File: config.mk
export PLATFORM = asap7
export DESIGN_NAME = pe_packet_rx
export DESIGN_NICKNAME = d
export VERILOG_FILES = /design/src/rtl/pe_packet_rx.sv
export SDC_FILE = /design/constraint.sdc
export NUM_CORES = 1
export LEC_CHECK = 0
export BUFFER_PORTS_ARGS = -buffer_cell BUFx2_ASAP7_75t_R
export CORE_AREA = 1 1 22.5 33.4
export CORNER = BC
export DETAILED_ROUTE_END_ITERATION = 10
export DIE_AREA = 0 0 23.5 34.4
export PLACE_DENSITY_LB_ADDON = 0.08
export SETUP_SLACK_MARGIN = 50.0
export SLEW_MARGIN = 20
export SYNTH_ARGS = -nofsm -noshare
export SYNTH_HDL_FRONTEND = slang
export SYNTH_SLANG_ARGS = --single-unit
File: constraint.sdc
# times in ps, capacitances in fF
create_clock -name clk -period 210 [get_ports clk]
set_clock_uncertainty 5 [all_clocks]
set_input_delay 21 -clock clk [delete_from_list [all_inputs] [get_ports clk]]
set_output_delay 21 -clock clk [all_outputs]
set_load 5 [all_outputs]
File: src/rtl/pe_packet_rx.sv
`default_nettype none
// +--------------------------------------------------------------------------+
// | Module      : pe_packet_rx                                               |
// | Description : PE ingress receiver; loads filter weights from NoC packets |
// |               and streams buffered ifmap rows once the filter is whole.  |
// | Revision    : 1.0 - initial release                                      |
// +--------------------------------------------------------------------------+
module pe_packet_rx #(
  parameter int         WIDTH      = 64,
  parameter logic [3:0] MY_ADDR    = 4'd0,
  parameter int         FILT_ROWS  = 5,
  parameter int         FILT_W     = 5,
  parameter int         WGT_BITS   = 8,
  parameter int         IFMAP_BITS = 25,
  parameter int         FIFO_DEPTH = 4
) (
  input  logic                                  clk,
  input  logic                                  rst_n,
  input  logic                                  pkt_valid,
  output logic                                  pkt_ready,
  input  logic [WIDTH-1:0]                      pkt_data,
  output logic [FILT_ROWS*FILT_W*WGT_BITS-1:0]  filter_q,
  output logic                                  filter_ready,
  output logic                                  ifm_valid,
  input  logic                                  ifm_ready,
  output logic [IFMAP_BITS-1:0]                 ifm_data,
  output logic [3:0]                            ifm_row,
  output logic [7:0]                            drop_cnt,
  output logic                                  err_pulse
);

  localparam int ROW_BITS = FILT_W * WGT_BITS;
  localparam int ENT_BITS = IFMAP_BITS + 4;
  localparam int PTR_W    = (FIFO_DEPTH > 1) ? $clog2(FIFO_DEPTH) : 1;
  localparam int CNT_W    = $clog2(FIFO_DEPTH + 1);

  localparam logic [CNT_W-1:0] c_depth    = CNT_W'(FIFO_DEPTH);
  localparam logic [PTR_W-1:0] c_last_ptr = PTR_W'(FIFO_DEPTH - 1);

  typedef enum logic [0:0] {
    ST_FILT_LOAD = 1'b0,
    ST_RUN       = 1'b1
  } state_t;

  state_t                             r_state;
  logic [FILT_ROWS-1:0]               r_mask;
  logic [FILT_ROWS*ROW_BITS-1:0]      r_filter;
  logic                               r_filter_ready;
  logic [7:0]                         r_drop_cnt;
  logic                               r_err_pulse;
  logic [ENT_BITS-1:0]                r_mem [FIFO_DEPTH];
  logic [PTR_W-1:0]                   r_wr_ptr;
  logic [PTR_W-1:0]                   r_rd_ptr;
  logic [CNT_W-1:0]                   r_count;

  logic [3:0]                         w_dest;
  logic [1:0]                         w_type;
  logic [3:0]                         w_row;
  logic                               w_is_filter;
  logic                               w_drop;
  logic                               w_pkt_ready;
  logic                               w_accept;
  logic                               w_filt_acc;
  logic                               w_push;
  logic                               w_pop;
  logic                               w_ifm_valid;
  logic [FILT_ROWS-1:0]               w_row_hot;
  logic [FILT_ROWS-1:0]               w_mask_next;
  logic [ENT_BITS-1:0]                w_head;
  logic                               w_unused;

  // Header fields sit at the top of the packet; src is carried but ignored.
  assign w_dest      = pkt_data[WIDTH-1  -: 4];
  assign w_type      = pkt_data[WIDTH-9  -: 2];
  assign w_row       = pkt_data[WIDTH-11 -: 4];
  assign w_is_filter = (w_type == 2'b00);
  assign w_unused    = &{1'b0, pkt_data};

  assign w_drop = (w_dest != MY_ADDR) || w_type[1] ||
                  (w_is_filter && (int'(w_row) >= FILT_ROWS));

  // A filter arriving in RUN waits until every buffered ifmap row has left,
  // so rows already queued are processed with the weights they came with.
  always_comb begin
    w_pkt_ready = 1'b0;
    if (w_drop) begin
      w_pkt_ready = 1'b1;
    end else if (w_is_filter) begin
      w_pkt_ready = (r_state == ST_FILT_LOAD) || (r_count == '0);
    end else begin
      w_pkt_ready = (r_count < c_depth);
    end
  end

  assign w_accept    = pkt_valid && w_pkt_ready;
  assign w_filt_acc  = w_accept && !w_drop && w_is_filter;
  assign w_push      = w_accept && !w_drop && !w_is_filter;
  assign w_ifm_valid = (r_state == ST_RUN) && (r_count != '0);
  assign w_pop       = w_ifm_valid && ifm_ready;

  always_comb begin
    w_row_hot = '0;
    for (int r = 0; r < FILT_ROWS; r++) begin
      w_row_hot[r] = (w_row == 4'(r));
    end
    w_mask_next = ((r_state == ST_RUN) ? '0 : r_mask) | w_row_hot;
  end

  always_ff @(posedge clk or negedge rst_n) begin
    if (!rst_n) begin
      r_state        <= ST_FILT_LOAD;
      r_mask         <= '0;
      r_filter       <= '0;
      r_filter_ready <= 1'b0;
      r_drop_cnt     <= '0;
      r_err_pulse    <= 1'b0;
    end else begin
      r_err_pulse <= w_accept && w_drop;
      if (w_accept && w_drop && (r_drop_cnt != 8'hFF)) begin
        r_drop_cnt <= r_drop_cnt + 8'd1;
      end
      if (w_filt_acc) begin
        for (int r = 0; r < FILT_ROWS; r++) begin
          if (w_row_hot[r]) begin
            r_filter[r*ROW_BITS +: ROW_BITS] <= pkt_data[ROW_BITS-1:0];
          end
        end
        r_mask <= w_mask_next;
        if (&w_mask_next) begin
          r_state        <= ST_RUN;
          r_filter_ready <= 1'b1;
        end else begin
          r_state        <= ST_FILT_LOAD;
          r_filter_ready <= 1'b0;
        end
      end
    end
  end

  // Ifmap FIFO; storage is cleared on reset so the head reads as zero.
  always_ff @(posedge clk or negedge rst_n) begin
    if (!rst_n) begin
      for (int i = 0; i < FIFO_DEPTH; i++) begin
        r_mem[i] <= '0;
      end
      r_wr_ptr <= '0;
      r_rd_ptr <= '0;
      r_count  <= '0;
    end else begin
      if (w_push) begin
        r_mem[r_wr_ptr] <= {w_row, pkt_data[IFMAP_BITS-1:0]};
        r_wr_ptr        <= (r_wr_ptr == c_last_ptr) ? '0 : r_wr_ptr + 1'b1;
      end
      if (w_pop) begin
        r_rd_ptr <= (r_rd_ptr == c_last_ptr) ? '0 : r_rd_ptr + 1'b1;
      end
      case ({w_push, w_pop})
        2'b10:   r_count <= r_count + 1'b1;
        2'b01:   r_count <= r_count - 1'b1;
        default: r_count <= r_count;
      endcase
    end
  end

  assign w_head       = r_mem[r_rd_ptr];
  assign pkt_ready    = w_pkt_ready;
  assign filter_q     = r_filter;
  assign filter_ready = r_filter_ready;
  assign ifm_valid    = w_ifm_valid;
  assign ifm_data     = w_head[IFMAP_BITS-1:0];
  assign ifm_row      = w_head[ENT_BITS-1 -: 4];
  assign drop_cnt     = r_drop_cnt;
  assign err_pulse    = r_err_pulse;

endmodule
`default_nettype wire

==> results.json, run 1 <==
{
  "drt-total-wl_um": 7067,
  "vdd_ir_drop_max_mv": 8.027,
  "hold_violations": 0,
  "r2r_end": "filter_q[59]$_DFFE_PN0P_",
  "grt_pass1_wl_um": 10110,
  "maxSlewViolCount": 0,
  "ys_seq_area_share_pct": 55.13,
  "layout.nets": 2750,
  "slew_headroom_pct": 28.70,
  "leakagePower_nw": 283.0,
  "drive_above_1_share_pct": 52.43,
  "first_pass_iters": 5,
  "yosysTopAreaCellShare_pct": 55.13,
  "detail_route.vias_per_cell": 6.291,
  "vias": 18440,
  "overflow": 0,
  "hp-class": "in2reg",
  "grtUsageTotal_pct": 10.04,
  "core_um2": 688.8,
  "cts.path.max_buffers": 3,
  "setup_slack_ps": -52.61,
  "rsz0062_at_grt": "true",
  "hold_end": "r_mem[25]$_DFFE_PN0P_",
  "ys_ff_latch": 338,
  "whs_path_depth": 4,
  "drv_cap": 0,
  "fin_setup_tns_ps": -3066,
  "rr_worst_depth": 10,
  "fmax_mhz": 3808,
  "fin_area_um2": 356.6,
  "worstSetupEndpointType": "primary output",
  "avgSynthCellArea_um2": 0.1449,
  "antenna_left": 0,
  "portBuffers": 294,
  "yosys-top-cells-area": "DFFASRHQNx1 55%, AO21x1 8.8%, NAND2x1 6.7%, OA21x2 6.6%, INVx1 5.3%",
  "p_per_area_nw_per_um2": 12910,
  "cts.clk_slew.worst_paths_ps": 14,
  "start_kind": "flip-flop",
  "drt_iter0_markers": 364,
  "cts_buffers": 19,
  "reg2reg_setup_slack_ps": -24,
  "syn_area_um2": 232.4,
  "dpl_cell_area_um2": 279.2,
  "tightest_slew_ps": 228.1,
  "first_global_vias": 16270,
  "wl_per_cell_um": 2.411,
  "final_common_cell": "BUFx3",
  "cts.sinks": 338,
  "reg2reg_from": "filter_ready$_DFFE_PN0P_",
  "status": "complete, but fails checks",
  "violations": "negative setup slack",
  "num_io_pins": 309,
  "dpl.hpwl_um": 4198,
  "cts.htree.levels": 1,
  "critPathArrivalTime_ps": 237,
  "wl_m3_um": 3696,
  "die_w_um": 23.50,
  "period_share_pct": 125.1,
  "grt_max_degree": 54,
  "n_antenna_cell": 0,
  "area.growth.synth_to_final_pct": 53.43,
  "required_ps": 184,
  "wl_m4_um": 571,
  "m2Wirelength_um": 2589,
  "gp_routability_congestion": 0.5634,
  "top_layer_used": "M6",
  "drc": 0,
  "min_from": "pkt_data[50]",
  "final_cell_mix": "417 x BUFx3, 338 x DFFASRHQNx1, 338 x TIEHIx1",
  "synthCells": 1604,
  "yosys_warnings": 1,
  "start_util_pct": 33.74,
  "cts_root_buffer": "BUFx8",
  "synth.distinct_cells": 29,
  "core.rowCount": 119,
  "die_area_um2": 808.4,
  "crit_fanout": 13,
  "clock_latency_ps": 70,
  "die_h_um": 34.40,
  "crit_type": "reg2out",
  "yosys.area.top_type": "DFFASRHQNx1",
  "hold_slack_ps": 3.790,
  "min_period_ps": 262.6,
  "tritoncts": "done",
  "setup_viol": 221
}
==> worst max path at each step <==
stage,slack [ps],cells past startpoint,end,from
after floorplan,13,7,filter_q[120]$_DFFE_PN0P_,filter_ready$_DFFE_PN0P_
after global placement,-16,7,filter_q[181]$_DFFE_PN0P_,pkt_data[61]
after detailed placement,-18,7,filter_q[184]$_DFFE_PN0P_,pkt_data[61]
after CTS,-55,6,ifm_data[22],r_rd_ptr[0]$_DFFE_PN0P_
after global routing,-60,7,ifm_data[20],r_rd_ptr[0]$_DFFE_PN0P_
final,-53,7,ifm_data[21],r_rd_ptr[0]$_DFFE_PN0P_
==> where the power goes <==
group | internal [mW] | switching [mW] | total (mW)
Sequential | 1.93 | 0.0267 | 1.96
Clock | 0.963 | 0.892 | 1.86
Combinational | 0.377 | 0.413 | 0.791
==> per-layer routing <==
layer	GRT usage [%]	vias up
M4	2.512	175
M1	-	6746
M6	0	0
M5	2.093	2
M2	22.77	10620
M7	0	-
M3	21.53	895
==> cells by family after synthesis <==
family | after synthesis | share of synthesized area, %
and+or+nand+nor | 427 | 16.39
AOI/OAI and AO/OA | 423 | 17.40
buffers and inverters | 402 | 10.18
DFF | 338 | 55.13
xor gates and xnor gates | 13 | 0.8971
other | 1 | 0.01882
==> critical path, stage by stage (launching register included) <==
cell and delay [ps]:
DFFASRHQNx1 46, BUFx6f 18, BUFx12f 14, BUFx12f 14
NAND2x1 7, OA211x2 26, AO21x2 19, BUFx6f 14
==> cell type report <==
cell class | count | area (µm²)
fillers | 3668 | 332.2
flip-flops and latches | 338 | 128.1
multi-input cells | 866 | 95.66
repair buffers | 835 | 90.50
tie cells | 338 | 14.78
inverters | 284 | 12.82
clock buffers | 27 | 7.086
well taps | 238 | 6.940
clock inverters | 5 | 0.6998
==> state kept, by name (all words and copies together), names as in the netlist <==
| name | flops |
|---|---|
| filter_q | 200 |
| r_mem | 116 |
| drop_cnt | 8 |
| r_mask | 5 |
| r_count | 3 |
| r_rd_ptr | 2 |
| r_wr_ptr | 2 |
| err_pulse | 1 |
| filter_ready | 1 |
==> synth_stat cells, drive strengths merged <==
library cell	number
OAI21	3
AND4	5
DFFASRHQN	338
XOR2	1
NAND2	178
AO21	234
AND2	80
OA21	151
NAND3	2
TIEHI	1
AO31	1
BUF	118
INV	284
AND3	6
NOR2	127
OR5	1
OR3	14
OR4	5
NOR3	3
AO32	5
OA211	29
XNOR2	12
OR2	6
==> what timing repair did <==
item | CTS | global route
endpoints found under the hold margin | 432 | 2
pin swaps | 48 | 30
setup buffers | 58 | 165
endpoints found under the setup margin | 576 | 577
gates resized for setup | 326 | 491
gates cloned | 50 | 6
hold buffers | 152 | 2
==> stage by stage <==
step | util [%] | worst slack, ps | total power, mW | instances
floorplan | - | 13.43 | 2.385 | 1941
global placement | 40.53 | -15.58 | 2.585 | 2466
detailed placement | 40.53 | -17.54 | 2.588 | 2466
CTS | 47.11 | -55.01 | 4.516 | 2758
global route | 51.77 | -60.47 | 4.733 | 2931
finish | 51.77 | -52.61 | 4.605 | 2931
Power figures use the tool's default switching activity.
==> run 2, diff against run 1 <==
--- a/config.mk
+++ b/config.mk
@@ -6,10 +6,10 @@
 export NUM_CORES = 1
 export LEC_CHECK = 0
 export BUFFER_PORTS_ARGS = -buffer_cell BUFx2_ASAP7_75t_R
-export CORE_AREA = 1 1 22.5 33.4
+export CORE_AREA = 1 1 22.2 32.9
 export CORNER = BC
 export DETAILED_ROUTE_END_ITERATION = 10
-export DIE_AREA = 0 0 23.5 34.4
+export DIE_AREA = 0 0 23.2 33.9
 export PLACE_DENSITY_LB_ADDON = 0.08
 export SETUP_SLACK_MARGIN = 50.0
 export SLEW_MARGIN = 20
==> results.json, run 2 (synthesized netlist as in run 1, its figures left out) <==
{
  "status": "complete, but fails checks",
  "violations": "negative setup slack",
  "final_common_cell": "BUFx3",
  "antenna_left": 0,
  "period_share_pct": 123.9,
  "clkPwrFrac_pct": 40.8,
  "critPathArrivalTime_ps": 234,
  "start_kind": "flip-flop",
  "worstSetupEndpointType": "primary output",
  "fmax_mhz": 3844,
  "grt_pass1_wl_um": 10110,
  "num_io_pins": 309,
  "first_global_vias": 16470,
  "grtUsageTotal_pct": 10.37,
  "hold_end": "filter_q[97]$_DFFE_PN0P_",
  "vdd_ir_drop_max_mv": 8.742,
  "portBuffers": 294,
  "hold_violations": 0,
  "total_power_mw": 4.617,
  "cts.htree.levels": 1,
  "rr_worst_depth": 9,
  "crit_top_cell": "BUFx6f",
  "wl_per_cell_um": 2.462,
  "core.rowCount": 117,
  "cts.clk_slew.worst_paths_ps": 20,
  "r2r_end": "filter_q[55]$_DFFE_PN0P_",
  "largest_reg_flops": 200,
  "crit_fanout": 7,
  "clock_latency_ps": 68,
  "drt_iter0_markers": 337,
  "detail_route.vias_per_cell": 6.326,
  "drv_cap": 0,
  "cp_slowest_cell": "DFFASRHQNx1",
  "slowest_delay_ps": 44,
  "comb_power_share_pct": 16.7,
  "cts_buffers": 18,
  "drc": 0,
  "gp_routability_congestion": 0.5570,
  "final_cell_mix": "411 x BUFx3, 338 x DFFASRHQNx1, 338 x TIEHIx1",
  "min_period_ps": 260.1,
  "layout.nets": 2758,
  "tritoncts": "done",
  "reg2reg_setup_slack_ps": -24,
  "p_int_mw": 3.315,
  "setup_slack_ps": -50.11,
  "core_um2": 668.7,
  "drive_above_1_share_pct": 53.13,
  "start_util_pct": 34.76,
  "vias": 18570,
  "hp-class": "in2reg",
  "crit_type": "reg2out",
  "sequentialPowerShare_pct": 42.5,
  "whs_path_depth": 5,
  "preCtsSetupSlack_ps": -22.97,
  "n_antenna_cell": 0,
  "first_pass_iters": 4,
  "dpl.hpwl_um": 4129,
  "power.switching_mw": 1.301,
  "maxSlewViolCount": 0,
  "rsz0062_at_grt": "true",
  "p_per_area_nw_per_um2": 12850,
  "leakagePower_nw": 287.9,
  "hold_slack_ps": 3.362,
  "path_cells": "BUFx3 -> BUFx6f -> BUFx4 -> OA211x2 -> AO21x2 -> BUFx6f",
  "swShare_pct": 28.18,
  "area.growth.synth_to_final_pct": 54.57,
  "die_area_um2": 786.5,
  "required_ps": 184,
  "drt-total-wl_um": 7227,
  "die_h_um": 33.90,
  "cts.path.max_buffers": 3,
  "tightest_slew_ps": 163.8,
  "grt_max_degree": 43,
  "setup_viol": 312,
  "die_w_um": 23.20,
  "reg2reg_from": "r_count[2]$_DFFE_PN0P_",
  "slew_headroom_pct": 48.83,
  "overflow": 0,
  "cts_root_buffer": "BUFx8",
  "cts.sinks": 338,
  "fin_util_pct": 53.72,
  "min_from": "pkt_data[17]"
}
[run 2: changes by cell type in the layout (fill, tap and decap cells not counted), sizes merged]
cell     previous run  this run
NOR3                6         5
INV               288       285
CKINVDC             1         0
BUF               862       875
[run 2: how the worst max path moves through the flow]
stage,start,to,slack (ps),depth (start not counted)
2_1_floorplan,filter_ready$_DFFE_PN0P_,filter_q[120]$_DFFE_PN0P_,13,7
3_3_place_gp,pkt_data[61],filter_q[180]$_DFFE_PN0P_,-22,7
3_5_place_dp,pkt_data[61],filter_q[131]$_DFFE_PN0P_,-23,7
4_1_cts,r_rd_ptr[0]$_DFFE_PN0P_,ifm_data[20],-51,7
5_1_grt,r_rd_ptr[0]$_DFFE_PN0P_,ifm_data[15],-56,6
6_report,r_rd_ptr[0]$_DFFE_PN0P_,ifm_data[23],-50,6
[run 2: repair_timing]
action / in CTS / in global routing
setup endpoints to repair: 572 / 577
hold endpoints to repair: 424 / 2
setup buffers: 63 / 173
gates cloned: 51 / 12
hold buffers: 152 / 1
pin swaps: 39 / 67
gates resized for setup: 368 / 499
[run 2: metal layers]
| layer | GRT usage, % | wire length, µm |
|---|---|---|
| M2 | 23.33 | 2671 |
| M7 | 0 | 0 |
| M4 | 2.820 | 606 |
| M3 | 22.31 | 3742 |
| M5 | 2.024 | 206 |
| M6 | 0 | 0 |
[run 2: worst max-delay path, delay by kind of cell (launching register included)]
family                 cells  cell delay [ps]
AOI/OAI and AO/OA          2               43
buffers and inverters      4               73
DFF                        1               44
[run 2: power groups by stage]
stage / registers [mW] / logic [mW] / clock network, mW
floorplan: 2.02 / 0.369 / 0
global placement: 2.01 / 0.568 / 0
detailed placement: 2.01 / 0.569 / 0
CTS: 1.97 / 0.683 / 1.91
global route: 1.96 / 0.806 / 1.97
finish: 1.96 / 0.773 / 1.88
[run 2: area by class of cell]
cell class / count / area (µm²)
Tie cell: 338 / 14.78
Multi-Input combinational cell: 865 / 97.42
Fill cell: 3545 / 309.4
Inverter: 284 / 12.99
Clock buffer: 30 / 7.669
Tap cell: 234 / 6.823
Clock inverter: 1 / 0.07290
Sequential cell: 338 / 128.1
Timing Repair Buffer: 845 / 91.36
[run 2: metrics by stage]
step                cells  setup TNS, ps  instance area, µm²
floorplan            1941              0               250.6
CTS                  2749          -3119               323.9
global placement     2452          -2520               278.0
detailed placement   2452          -2804               278.0
finish               2935          -4697               359.3
global route         2935          -6163               359.3
==> run 3, diff against run 2 <==
--- a/config.mk
+++ b/config.mk
@@ -5,11 +5,12 @@
 export SDC_FILE = /design/constraint.sdc
 export NUM_CORES = 1
 export LEC_CHECK = 0
+export ABC_AREA = 1
 export BUFFER_PORTS_ARGS = -buffer_cell BUFx2_ASAP7_75t_R
-export CORE_AREA = 1 1 22.2 32.9
+export CORE_AREA = 1 1 22.7 33.7
 export CORNER = BC
 export DETAILED_ROUTE_END_ITERATION = 10
-export DIE_AREA = 0 0 23.2 33.9
+export DIE_AREA = 0 0 23.7 34.7
 export PLACE_DENSITY_LB_ADDON = 0.08
 export SETUP_SLACK_MARGIN = 50.0
 export SLEW_MARGIN = 20
==> constraint.sdc (replaced) <==
# times in ps, capacitances in fF
create_clock -name clk -period 253 [get_ports clk]
set_clock_uncertainty 5 [all_clocks]
set_input_delay 25.3 -clock clk [delete_from_list [all_inputs] [get_ports clk]]
set_output_delay 25.3 -clock clk [all_outputs]
set_load 5 [all_outputs]
==> results.json, run 3 <==
{
  "die_h_um": 34.70,
  "final_cell_mix": "362 x BUFx2, 338 x DFFASRHQNx1, 338 x TIEHIx1",
  "crit_type": "reg2out",
  "hold_end": "filter_q[89]$_DFFE_PN0P_",
  "violations": "negative setup slack",
  "start_util_pct": 34.72,
  "cts.clk_slew.worst_paths_ps": 15,
  "wl_per_cell_um": 2.576,
  "preCtsSetupSlack_ps": 8.311,
  "grt_max_degree": 58,
  "drt-total-wl_um": 7026,
  "tritoncts": "done",
  "portBuffers": 294,
  "yosys_warnings": 1,
  "top_layer_used": "M5",
  "first_global_vias": 16630,
  "grtUsageTotal_pct": 9.895,
  "reg2reg_from": "r_count[0]$_DFFE_PN0P_",
  "slew_headroom_pct": 59.32,
  "cts_buffers": 19,
  "setup_slack_ps": -13.96,
  "synth.most_common_cell": "DFFASRHQNx1",
  "detail_route.vias_per_cell": 6.585,
  "yosys.area.top_type": "DFFASRHQNx1",
  "layout.nets": 2546,
  "first_pass_iters": 4,
  "tightest_slew_ps": 130.2,
  "clock_latency_ps": 70,
  "final_common_cell": "BUFx2",
  "drv_cap": 0,
  "core.rowCount": 120,
  "n_antenna_cell": 0,
  "cts.sinks": 338,
  "status": "complete, but fails checks",
  "leakagePower_nw": 233.6,
  "synth.distinct_cells": 30,
  "hp-class": "in2reg",
  "rr_worst_depth": 10,
  "die_w_um": 23.70,
  "p_per_area_nw_per_um2": 15280,
  "reg2reg_setup_slack_ps": 7,
  "fin_area_um2": 339.8,
  "crit_fanout": 6,
  "cts.htree.levels": 1,
  "worstSetupEndpointType": "primary output",
  "die_area_um2": 822.4,
  "fmax_mhz": 3746,
  "hold_violations": 0,
  "drt_iter0_markers": 223,
  "fin_util_pct": 48.44,
  "grt_pass1_wl_um": 10130,
  "vias": 17960,
  "cts_root_buffer": "BUFx8",
  "dpl.hpwl_um": 4367,
  "yosys-top-cells-area": "DFFASRHQNx1 53%, OAI21x1 16%, AO21x1 8.5%, NAND2x1 6.2%, NAND2x2 5.0%",
  "fin_setup_tns_ps": -284.4,
  "antenna_left": 0,
  "overflow": 0,
  "core_um2": 701.6,
  "avgSynthCellArea_um2": 0.1522,
  "ys_seq_area_share_pct": 52.59,
  "synth_ff_type": "DFFASRHQNx1",
  "start_kind": "flip-flop",
  "rsz0062_at_grt": "true",
  "period_share_pct": 105.5,
  "drive_above_1_share_pct": 36.01,
  "setup_viol": 29,
  "drc": 0,
  "async_flop_share_pct": 100.0,
  "dpl_cell_area_um2": 288.7,
  "vdd_ir_drop_max_mv": 9.919,
  "cts.path.max_buffers": 3,
  "whs_path_depth": 3,
  "critPathArrivalTime_ps": 237,
  "area.growth.synth_to_final_pct": 39.50,
  "r2r_end": "filter_q[103]$_DFFE_PN0P_",
  "wl_m4_um": 646,
  "ys_ff_latch": 338,
  "largest_reg_flops": 200,
  "synth_common_cells": "338 x DFFASRHQNx1, 325 x OAI21x1, 273 x INVx1",
  "gp_routability_congestion": 0.5537,
  "wl_m3_um": 3719,
  "num_io_pins": 309,
  "syn_area_um2": 243.6,
  "m2Wirelength_um": 2509,
  "yosysTopAreaCellShare_pct": 52.59,
  "synthCells": 1601,
  "required_ps": 223,
  "min_period_ps": 267.0,
  "fillers": 3655,
  "min_from": "pkt_data[9]",
  "maxSlewViolCount": 0
}
run 3: cell count changes after synthesis, sizes merged, moves of 14 or more:
cell	previous run	this run
OA211	29	0
OAI21	3	325
AND2	80	9
OA21	151	3
NOR2	127	23
NAND2	178	256
OR3	14	0
BUF	118	97
run 3: routing by layer:
layer	vias to the layer above	global-route usage [%]
M4	148	3.191
M7	-	0
M5	0	1.416
M3	898	21.69
M2	10470	21.75
M6	0	0
M1	6446	-
run 3: report_power, final:
group,total (mW),switching [mW],internal [mW]
combinational,2.07,1.17,0.903
clock,1.45,0.728,0.726
sequential,1.67,0.0864,1.58
total,5.19,1.98,3.21
run 3: worst max-delay path by stage:
stage / cells past startpoint / start / slack, ps / end
floorplan: 9 / filter_ready$_DFFE_PN0P_ / 11 / filter_q[120]$_DFFE_PN0P_
global placement: 11 / pkt_data[55] / 6 / r_mem[79]$_DFFE_PN0P_
detailed placement: 10 / pkt_data[53] / 8 / r_mem[79]$_DFFE_PN0P_
CTS: 6 / r_rd_ptr[0]$_DFFE_PN0P_ / -18 / ifm_data[7]
global route: 6 / r_rd_ptr[0]$_DFFE_PN0P_ / -25 / ifm_row[0]
finish: 6 / r_rd_ptr[0]$_DFFE_PN0P_ / -14 / ifm_data[7]
run 3: critical path, cell delays in order (launching register included):
cell,delay (ps)
DFFASRHQNx1,53
INVx3,21
BUFx6f,20
AO21x1,16
AO21x1,17
NAND2x1,14
BUFx3,20
run 3: cell families after synthesis:
family / count (synthesis) / synth area share, %
AO/OA/AOI/OAI: 574 / 24.68
XOR/XNOR: 10 / 0.6583
buffers and inverters: 374 / 8.786
flip-flops: 338 / 52.59
other: 1 / 0.01795
AND/OR/NAND/NOR: 304 / 13.27
run 3: per-stage QoR:
step / std cells / total power, mW / hold slack, ps
final: 2728 / 5.193 / 2.363
after detailed placement: 2467 / 3.490 / 26.91
after floorplan: 1938 / 3.081 / 3.397
after CTS: 2668 / 5.161 / 0.3450
after global routing: 2728 / 5.366 / 0.2538
after global placement: 2467 / 3.482 / 24.26
run 3: repair_timing:
| action | in CTS | in global routing |
|---|---|---|
| setup buffers | 41 | 34 |
| pin swaps | 46 | 80 |
| hold buffers | 95 | 1 |
| endpoints found under the hold margin | 344 | 1 |
| cloned | 34 | 23 |
| resized for setup | 319 | 138 |
| setup endpoints to repair | 343 | 339 |
run 3: cell type report:
cell class                      count  area, µm²  share of cell area [%]
Tap cell                          240      6.998                   2.059
Tie cell                          338      14.78                   4.350
Clock inverter                      6     0.4811                  0.1416
Timing Repair Buffer              615      68.57                   20.18
Sequential cell                   338      128.1                   37.70
Multi-Input combinational cell    889      102.0                   30.01
Inverter                          277      12.38                   3.642
Clock buffer                       25      6.503                   1.913
